### config.mk
export PLATFORM = ihp-sg13g2
export DESIGN_NAME = rr_stream_arbiter
export DESIGN_NICKNAME = d
export VERILOG_FILES = /design/src/rtl/rr_stream_arbiter.sv
export SDC_FILE = /design/constraint.sdc
export NUM_CORES = 1
export LEC_CHECK = 0
export ABC_CLOCK_PERIOD_IN_PS = 3300
export CORE_AREA = 35 35 98 101
export DETAILED_ROUTE_END_ITERATION = 12
export DIE_AREA = 0 0 133 136
export DONT_BUFFER_PORTS = 1
export PLACE_DENSITY_LB_ADDON = 0.05
export SLEW_MARGIN = 10
export SYNTH_ARGS = -nofsm -noshare
export SYNTH_HDL_FRONTEND = slang
export SYNTH_HIERARCHICAL = 1
export SYNTH_SLANG_ARGS = --single-unit
### constraint.sdc
create_clock -name clk -period 3.3 [get_ports clk]
set_clock_uncertainty 0.1 [all_clocks]
set_input_delay 0.495 -clock clk [delete_from_list [all_inputs] [get_ports clk]]
set_output_delay 0.495 -clock clk [all_outputs]
set_load 0.01 [all_outputs]
### src/rtl/rr_stream_arbiter.sv
// ----------------------------------------------------------------------------
// rr_stream_arbiter
//   Shares one downstream valid/ready byte channel between NUM_REQ upstream
//   requesters. Round-robin grant feeds a registered output stage that can be
//   drained and reloaded in the same cycle, so a continuous stream runs at one
//   beat per cycle with no bubble when the winner changes.
//
//   Optional feature (macro ARB_PKT_LOCK_EN): adds the req_last_i port and a
//   two-state lock FSM. Once a requester starts a multi-beat packet, it owns
//   the channel until it sends the beat marked last.
//
// Ports
//   clk          clock, all state on rising edge
//   reset_n      asynchronous active-low reset
//   req_valid_i  per-requester valid
//   req_data_i   requester k data at [k*DATA_W +: DATA_W]
//   req_ready_o  per-requester ready, at most one bit high, 0 during reset
//   e_ready_i    downstream ready
//   e_valid_o    downstream valid (registered)
//   e_data_o     downstream data (registered)
//   e_src_o      index of the requester that supplied e_data_o (registered)
//   req_last_i   last beat of packet (ARB_PKT_LOCK_EN only)
// ----------------------------------------------------------------------------

// Per-requester slice: qualifies the grant with the output-register state and
// masks the data so the top level can merge lanes with a plain OR.
module rr_stream_arbiter_lane #(
    parameter int DATA_W = 8
) (
    input  logic              grant_i,
    input  logic              can_load_i,
    input  logic              rst_n_i,
    input  logic              valid_i,
    input  logic [DATA_W-1:0] data_i,
    output logic              ready_o,
    output logic              take_o,
    output logic [DATA_W-1:0] data_o
);
    // Ready is gated by reset so nothing is accepted while reset is asserted.
    assign ready_o = grant_i & can_load_i & rst_n_i;
    assign take_o  = ready_o & valid_i;
    assign data_o  = take_o ? data_i : '0;
endmodule

module rr_stream_arbiter #(
    parameter  int NUM_REQ = 4,
    parameter  int DATA_W  = 8,
    localparam int SRC_W   = $clog2(NUM_REQ)
) (
    input  logic                      clk,
    input  logic                      reset_n,
    input  logic [NUM_REQ-1:0]        req_valid_i,
    input  logic [NUM_REQ*DATA_W-1:0] req_data_i,
    output logic [NUM_REQ-1:0]        req_ready_o,
    input  logic                      e_ready_i,
    output logic                      e_valid_o,
    output logic [DATA_W-1:0]         e_data_o,
    output logic [SRC_W-1:0]          e_src_o
`ifdef ARB_PKT_LOCK_EN
    ,
    input  logic [NUM_REQ-1:0]        req_last_i
`endif
);
    localparam int unsigned NUM_REQ_U = NUM_REQ;

    // (base + off) mod NUM_REQ, valid for off < NUM_REQ; also works for
    // non-power-of-two requester counts.
    function automatic logic [SRC_W-1:0] idx_add(input logic [SRC_W-1:0] base,
                                                 input int unsigned       off);
        int unsigned s;
        s = 32'(base) + off;
        if (s >= NUM_REQ_U) s = s - NUM_REQ_U;
        return s[SRC_W-1:0];
    endfunction

    // ------------------------------------------------------------------
    // State
    // ------------------------------------------------------------------
    logic              e_valid_q, e_valid_d;
    logic [DATA_W-1:0] e_data_q,  e_data_d;
    logic [SRC_W-1:0]  e_src_q,   e_src_d;
    logic [SRC_W-1:0]  ptr_q,     ptr_d;

    // ------------------------------------------------------------------
    // Round-robin search starting at ptr_q
    // ------------------------------------------------------------------
    logic [NUM_REQ-1:0] rr_oh;
    logic [SRC_W-1:0]   rr_idx;
    logic               rr_any;

    always_comb begin
        rr_oh  = '0;
        rr_idx = ptr_q;
        rr_any = 1'b0;
        for (int unsigned off = 0; off < NUM_REQ_U; off++) begin
            if (!rr_any && req_valid_i[idx_add(ptr_q, off)]) begin
                rr_any = 1'b1;
                rr_idx = idx_add(ptr_q, off);
            end
        end
        rr_oh[rr_idx] = rr_any;
    end

    // ------------------------------------------------------------------
    // Grant selection and lanes
    // ------------------------------------------------------------------
    logic [NUM_REQ-1:0]             grant_oh;
    logic [SRC_W-1:0]               grant_idx;
    logic                           can_load;
    logic [NUM_REQ-1:0]             lane_ready;
    logic [NUM_REQ-1:0]             lane_take;
    logic [NUM_REQ-1:0][DATA_W-1:0] lane_data;
    logic                           take;
    logic [DATA_W-1:0]              take_data;

    // The register may load when empty or when its current beat leaves
    // this cycle; the latter gives full throughput with no bubble.
    assign can_load = ~e_valid_q | e_ready_i;

    for (genvar k = 0; k < NUM_REQ; k++) begin : g_lane
        rr_stream_arbiter_lane #(.DATA_W(DATA_W)) u_lane (
            .grant_i    (grant_oh[k]),
            .can_load_i (can_load),
            .rst_n_i    (reset_n),
            .valid_i    (req_valid_i[k]),
            .data_i     (req_data_i[k*DATA_W +: DATA_W]),
            .ready_o    (lane_ready[k]),
            .take_o     (lane_take[k]),
            .data_o     (lane_data[k])
        );
    end

    assign req_ready_o = lane_ready;
    assign take        = |lane_take;

    // Lanes present zero unless they transfer, and at most one transfers.
    always_comb begin
        take_data = '0;
        for (int k = 0; k < NUM_REQ; k++) take_data = take_data | lane_data[k];
    end

`ifdef ARB_PKT_LOCK_EN
    // ------------------------------------------------------------------
    // Packet lock FSM
    // ------------------------------------------------------------------
    typedef enum logic {
        ST_IDLE   = 1'b0,
        ST_LOCKED = 1'b1
    } lock_state_e;

    lock_state_e      state_q, state_d;
    logic [SRC_W-1:0] owner_q, owner_d;

    // While locked only the owner can win; if it has nothing to send the
    // channel idles rather than letting another requester interleave.
    always_comb begin
        grant_oh  = rr_oh;
        grant_idx = rr_idx;
        if (state_q == ST_LOCKED) begin
            grant_oh           = '0;
            grant_oh[owner_q]  = req_valid_i[owner_q];
            grant_idx          = owner_q;
        end
    end

    // The pointer only moves when a packet completes, so the requester after
    // the packet's owner is first in line next.
    always_comb begin
        state_d = state_q;
        owner_d = owner_q;
        ptr_d   = ptr_q;
        case (state_q)
            ST_IDLE: begin
                if (take) begin
                    if (req_last_i[grant_idx]) begin
                        ptr_d = idx_add(grant_idx, 1);
                    end else begin
                        state_d = ST_LOCKED;
                        owner_d = grant_idx;
                    end
                end
            end
            ST_LOCKED: begin
                if (take && req_last_i[owner_q]) begin
                    state_d = ST_IDLE;
                    ptr_d   = idx_add(owner_q, 1);
                end
            end
        endcase
    end

    always_ff @(posedge clk or negedge reset_n) begin
        if (!reset_n) begin
            state_q <= ST_IDLE;
            owner_q <= '0;
        end else begin
            state_q <= state_d;
            owner_q <= owner_d;
        end
    end
`else
    // Every beat is arbitrated on its own.
    always_comb begin
        grant_oh  = rr_oh;
        grant_idx = rr_idx;
    end

    always_comb begin
        ptr_d = ptr_q;
        if (take) ptr_d = idx_add(grant_idx, 1);
    end
`endif

    // ------------------------------------------------------------------
    // Output register
    // ------------------------------------------------------------------
    // A new beat replaces the current one (drain and load together); with no
    // new beat and a downstream accept the register empties but keeps its
    // data/src so those lines do not toggle needlessly.
    always_comb begin
        e_valid_d = e_valid_q;
        e_data_d  = e_data_q;
        e_src_d   = e_src_q;
        if (take) begin
            e_valid_d = 1'b1;
            e_data_d  = take_data;
            e_src_d   = grant_idx;
        end else if (e_ready_i) begin
            e_valid_d = 1'b0;
        end
    end

    always_ff @(posedge clk or negedge reset_n) begin
        if (!reset_n) begin
            e_valid_q <= 1'b0;
            e_data_q  <= '0;
            e_src_q   <= '0;
            ptr_q     <= '0;
        end else begin
            e_valid_q <= e_valid_d;
            e_data_q  <= e_data_d;
            e_src_q   <= e_src_d;
            ptr_q     <= ptr_d;
        end
    end

    assign e_valid_o = e_valid_q;
    assign e_data_o  = e_data_q;
    assign e_src_o   = e_src_q;

endmodule

## After elaboration in Yosys (flattened, before gate mapping)

Index checks and enable logic that the tools add are counted.

| word-level totals | value |
|---|---|
| flip-flop bits (word level) | 13 |
| input port bits | 39 |
| output and inout bits | 15 |
| word-level logic and storage cells | 80 |

| cells by class | value |
|---|---|
| add/sub/neg operators | 9 |
| $lt $le $gt $ge | 11 |
| multiplexer cells | 29 |
| bitwise logic cells | 18 |
| reductions and logical operators | 9 |

Operators with widths:

| cell | number |
|---|---|
| $mux W8 | 4 |
| $or A8 B8 Y8 | 3 |
| $mux W2 | 9 |
| $lt A2 B3 Y1 const B | 5 |
| $and A1 B1 Y1 | 12 |
| $ge A3 B3 Y1 const B | 4 |
| $mux W1 | 11 |
| $sub A2 B1 Y2 const B | 5 |
| $bmux W1 S2 | 4 |
| $add A2 B1 Y3 const B | 2 |
| $add A2 B2 Y3 const B | 2 |
| $and A4 B4 Y4 | 1 |
| $logic_and A1 B1 Y1 | 4 |
| $reduce_or A4 Y1 | 1 |
| $ge A2 B3 Y1 const B | 1 |
| $logic_not A1 Y1 | 3 |
| $demux W1 S2 | 1 |
| $ge A2 B1 Y1 const B | 1 |
| $reduce_bool A2 Y1 | 1 |
| $not A1 Y1 | 1 |
| $or A1 B1 Y1 | 1 |

## Depth between registers and ports, before layout

| depth | value |
|---|---|
| depth in word-level cells | 26 |
| depth in mapped cells | 11 |
| gate-level depth less buffers | 9 |

## Modules after synthesis

The synthesis kept the hierarchy.

Modules (own cells, without submodules):

| module | times used | cells each | area each (um2) |
|---|---|---|---|
| rr_stream_arbiter | 1 | 82 | 1315.4 |
| rr_stream_arbiter_lane | 4 | 11 | 123.4 |

## Worst setup path before layout

OpenSTA, ideal clock, no wires.

| timing path | value |
|---|---|
| path kind | input -> register |
| start | input req_valid_i[1] |
| end | register ptr_q[1] |
| arrival | 1.468 ns |
| path slack | 1.604 ns |
| stages on the path | 10 |
| path buffers | 2 |
| path through | a21oi_1 -> a21oi_1 -> o21ai_1 -> and2_1 -> and4_1 -> buf_8 -> nor4_2 -> buf_8 -> nand2_1 -> o21ai_1 |

| between the ends | value |
|---|---|
| word-level cells in the longest chain between the ends | 21 |

Ends and longest elaborated chain:

| element | RTL line | RTL |
|---|---|---|
| from (decl) | 52 | `input logic [NUM_REQ-1:0] req_valid_i,` |
| $bmux W1 S2 | 96 | `if (!rr_any && req_valid_i[idx_add(ptr_q, off)]) begin` |
| $mux W1 (not written as such) | 96 |  |
| $mux W1 | 96 |  |
| $logic_not A1 Y1 | 96 |  |
| $logic_and A1 B1 Y1 | 96 |  |
| $mux W1 | 96 |  |
| $logic_not A1 Y1 | 96 |  |
| $logic_and A1 B1 Y1 | 96 |  |
| (+6 left out) | - |  |
| $mux W1 (not written as such) | 101 | `rr_oh[rr_idx] = rr_any;` |
| $demux W1 S2 | 101 |  |
| $and A4 B4 Y4 (no line) * | - |  |
| via grant_oh[0] | 107 | `logic [NUM_REQ-1:0] grant_oh;` |
| $and A1 B1 Y1 * (2 in a row) | 40 | `assign ready_o = grant_i & can_load_i & rst_n_i;` |
| $and A1 B1 Y1 * | 41 | `assign take_o = ready_o & valid_i;` |
| via lane_take[0] | 111 | `logic [NUM_REQ-1:0] lane_take;` |
| $reduce_or A4 Y1 * | 134 | `assign take = \|lane_take;` |
| to (signal assigned) | 243 | `ptr_q <= ptr_d;` |
| to (decl) | 82 | `logic [SRC_W-1:0] ptr_q, ptr_d;` |

The timed path passes the listed nets; every way through them passes the cells marked *. The select of a mux whose other input is x is not followed.
A chain may end at the register's enable or synchronous reset.

## Final worst setup path

| timing path | value |
|---|---|
| start | register ptr_q[1] |
| end | output req_ready_o[1] |

| between the ends | value |
|---|---|
| word-level cells in the longest chain between the ends | 21 |

Ends and longest elaborated chain:

| element | RTL line | RTL |
|---|---|---|
| branches (longest 18 deep; another with $add A2 B1 Y3) | - |  |
| $and A4 B4 Y4 (no line) * | - |  |
| via grant_oh[1] | 107 |  |
| $and A1 B1 Y1 * (2 in a row) | 40 |  |
| to (decl) | 54 | `output logic [NUM_REQ-1:0] req_ready_o,` |

Mark *: on every way through the listed nets, which the timed path passes. The select of a mux whose other input is x is not followed.

==> reports/results.txt <==
Hold Path Stages: 2
IO Pins: 54
Sequential area share after synthesis: 35.2%
Max cap viols: 0
Pwr Density: 301 nW/um^2
Fmax: 0.582 GHz
Hold Startpoint: ptr_q[1]
R2r worst-path depth: 11
Synth Area per Inst: 14.4 um^2
Maximum VDD drop: 0.00385 V
# rows: 16
Worst-path cell chain: buf_1, inv_1, nand2_1, a221oi_1, and3_1
Crit start category: register
Clock H-tree levels: 1
Leak: 130 nW
WHS: 0.202 ns
Critical path's slowest cell: a221oi_1
Syn Inst Count: 126
Setup TNS: 0 ns
RR Endpoint: e_src_o[0]
Die area: 18100 um^2
CP endpoint kind: output pin
Max Buffers Root-to-Sink: 2
Post-synth top area cell: dfrbpq_1
Post-layout nets: 174
Req. time, crit path: 2.70 ns
Placed Cells incl. Taps: 130
NetSw: 0.000154 W
Worst skew pair latency: 0.17 ns
Fin crit share: 52.1%
Setup bufs post-CTS: 0
Post-route minimum period: 1.72 ns
# setup viols final: 0
Clock sink count: 13
Number of global-route vias before repair: 867
Yosys top cell area share: 35.2%
Placed inst area: 1740 um^2
Port buffer count: 0
Syn_nets: 165
Worst Hold Class: reg2reg
Total GRT Usage: 3.55%
DRC viols: 0
Clock transition at the registers of the reported paths: 0.08 ns
Synth unique cells: 19
Area of the multi-input gates: 1010 um^2
Post-Route WL: 4780 um
Synth area leaders: dfrbpq_1 35%, and2_1 17%, o21ai_1 8.0%
Ys flop type: dfrbpq_1
Initial antenna violation count: 0
Internal Power: 0.000380 W
Ant diodes: 0
Share of layout cells above drive strength 1: 3.73%
RSZ-0062 raised after global routing: false
CTS buffer count: 3
R2R Path Start: ptr_q[1]
First-pass GRT wire length: 6680 um
DIE WIDTH: 133 um
Most frequent cells after synthesis: 33 x and2_1, 16 x o21ai_1, 13 x dfrbpq_1
# fillers: 247
Most common cell in the synthesized netlist: and2_1
Well Taps: 0
FF/Latch Area: 637 um^2
Logic pwr share: 28.2%
Fin cells: 134
Routed vias: 853
Net Sw Frac: 28.8%
DR vias/cell: 6.37
Hold EP: ptr_q[1]
Status: finished clean
Root Buffer: buf_2
Critical path type: reg2out
Max-fanout violation count: 0
Iter 0 DRT Violations: 50
Critical path peak fanout: 8
Cts hold-fix bufs: 0
Slew headroom: 91.1%
CTS tree: built
DR pass1 iterations: 4
Worst Path Arrival: 1.12 ns
Power consumption: 0.000534 W
GRT overflow: 0
DR WL/cell: 35.6 um
R2R setup slack: 1.69 ns
Largest net degree at the start of global routing: 22
Syn Std Cell Area: 1810 um^2
Worst-Margin Slew: 0.223 ns
Post_cts resized: 0
#FFs+latches synth: 13
Starting Density: 47.6%
Final ANT Viol Nets: 0
Final Hold Viols: 0
Reg power frac: 62.3%
Slowest stage delay, CP: 0.23 ns
Die H: 136 um
Number of synthesis warnings: 7
Detailed placer's ending HPWL: 4170 um
P&R area growth vs syn: -2.01%
Core Area: 3800 um^2
Clock power share: 9.4%
Slew Limit Fails: 0
Global placement routability congestion: 0.559
Final Cell Area: 1770 um^2
-- how the worst max path moves through the flow --
stage                         from             end  slack (ns)  depth (start not counted)
finish                    ptr_q[1]  req_ready_o[1]        1.58                          5
global route              ptr_q[1]     e_data_o[1]        1.46                         11
CTS                       ptr_q[1]  req_ready_o[1]        1.57                          5
detailed placement  req_valid_i[1]      e_src_o[0]        1.60                          9
global placement    req_valid_i[1]      e_src_o[0]        1.59                          9
floorplan           req_valid_i[1]        ptr_q[1]        1.60                         10
-- per-layer routing --
layer   GRT usage, %  vias up  wire length (um)
Metal4             0        0                15
Metal2          7.81      386              2290
Metal1             -      461                 -
Metal3          6.51        6              2470
Metal5             0        -                 0
-- cell type report --
type	instances	share of cell area (%)
clock inverters	1	0.307
clock buffers	3	1.54
flip-flops and latches	13	35.9
multi-input cells	104	57.2
inverters	3	0.921
repair buffers	10	4.09
-- worst max-delay path: cells and delay by family (launching register included) --
family | cells | cell delay [ns]
AND/OR/NAND/NOR | 2 | 0.30
buffers and inverters | 2 | 0.23
AO/OA/AOI/OAI | 1 | 0.23
flip-flops | 1 | 0.20
-- cell families (layout without fill, tap and decap cells) --
group,count (synthesis),count (layout),synth area share (%)
DFF,13,13,35.2
buffers and inverters,9,17,8.73
xor gates and xnor gates,1,1,0.802
AOI/OAI and AO/OA,29,29,15.7
and+or+nand+nor,74,74,39.5
-- power by group through the flow --
stage	Clock, W	Combinational [W]	Sequential [W]
2_1_floorplan	0	0.000130	0.000333
3_3_place_gp	0	0.000151	0.000344
3_5_place_dp	0	0.000152	0.000344
4_1_cts	0.0000528	0.000152	0.000339
5_1_grt	0.0000576	0.000172	0.000342
6_report	0.0000503	0.000151	0.000333
-- state kept, by name, indices dropped and copies added, names as in the netlist --
name	count
e_valid_o	1
ptr_q	2
e_src_o	2
e_data_o	8
-- cells in the final DEF, fill, tap and decap left out, types with 3 or more instances in the layout --
master	Yosys	layout
nor2b_1	3	3
nand2_1	12	12
a21oi_1	8	8
o21ai_1	16	16
a21o_1	3	3
nand2b_1	6	6
nor4_1	8	8
buf_2	0	3
dfrbpq_1	13	13
inv_1	3	4
and4_1	4	4
buf_1	0	10
and2_1	33	33
and3_1	4	4
-- per-stage QoR --
stage          utilization [%]  setup slack [ns]
2_1_floorplan                -              1.60
3_3_place_gp              45.8              1.59
3_5_place_dp              45.8              1.60
4_1_cts                   46.6              1.57
5_1_grt                   46.6              1.46
6_report                  46.6              1.58
Note: power is estimated with default switching activity, not from simulation.
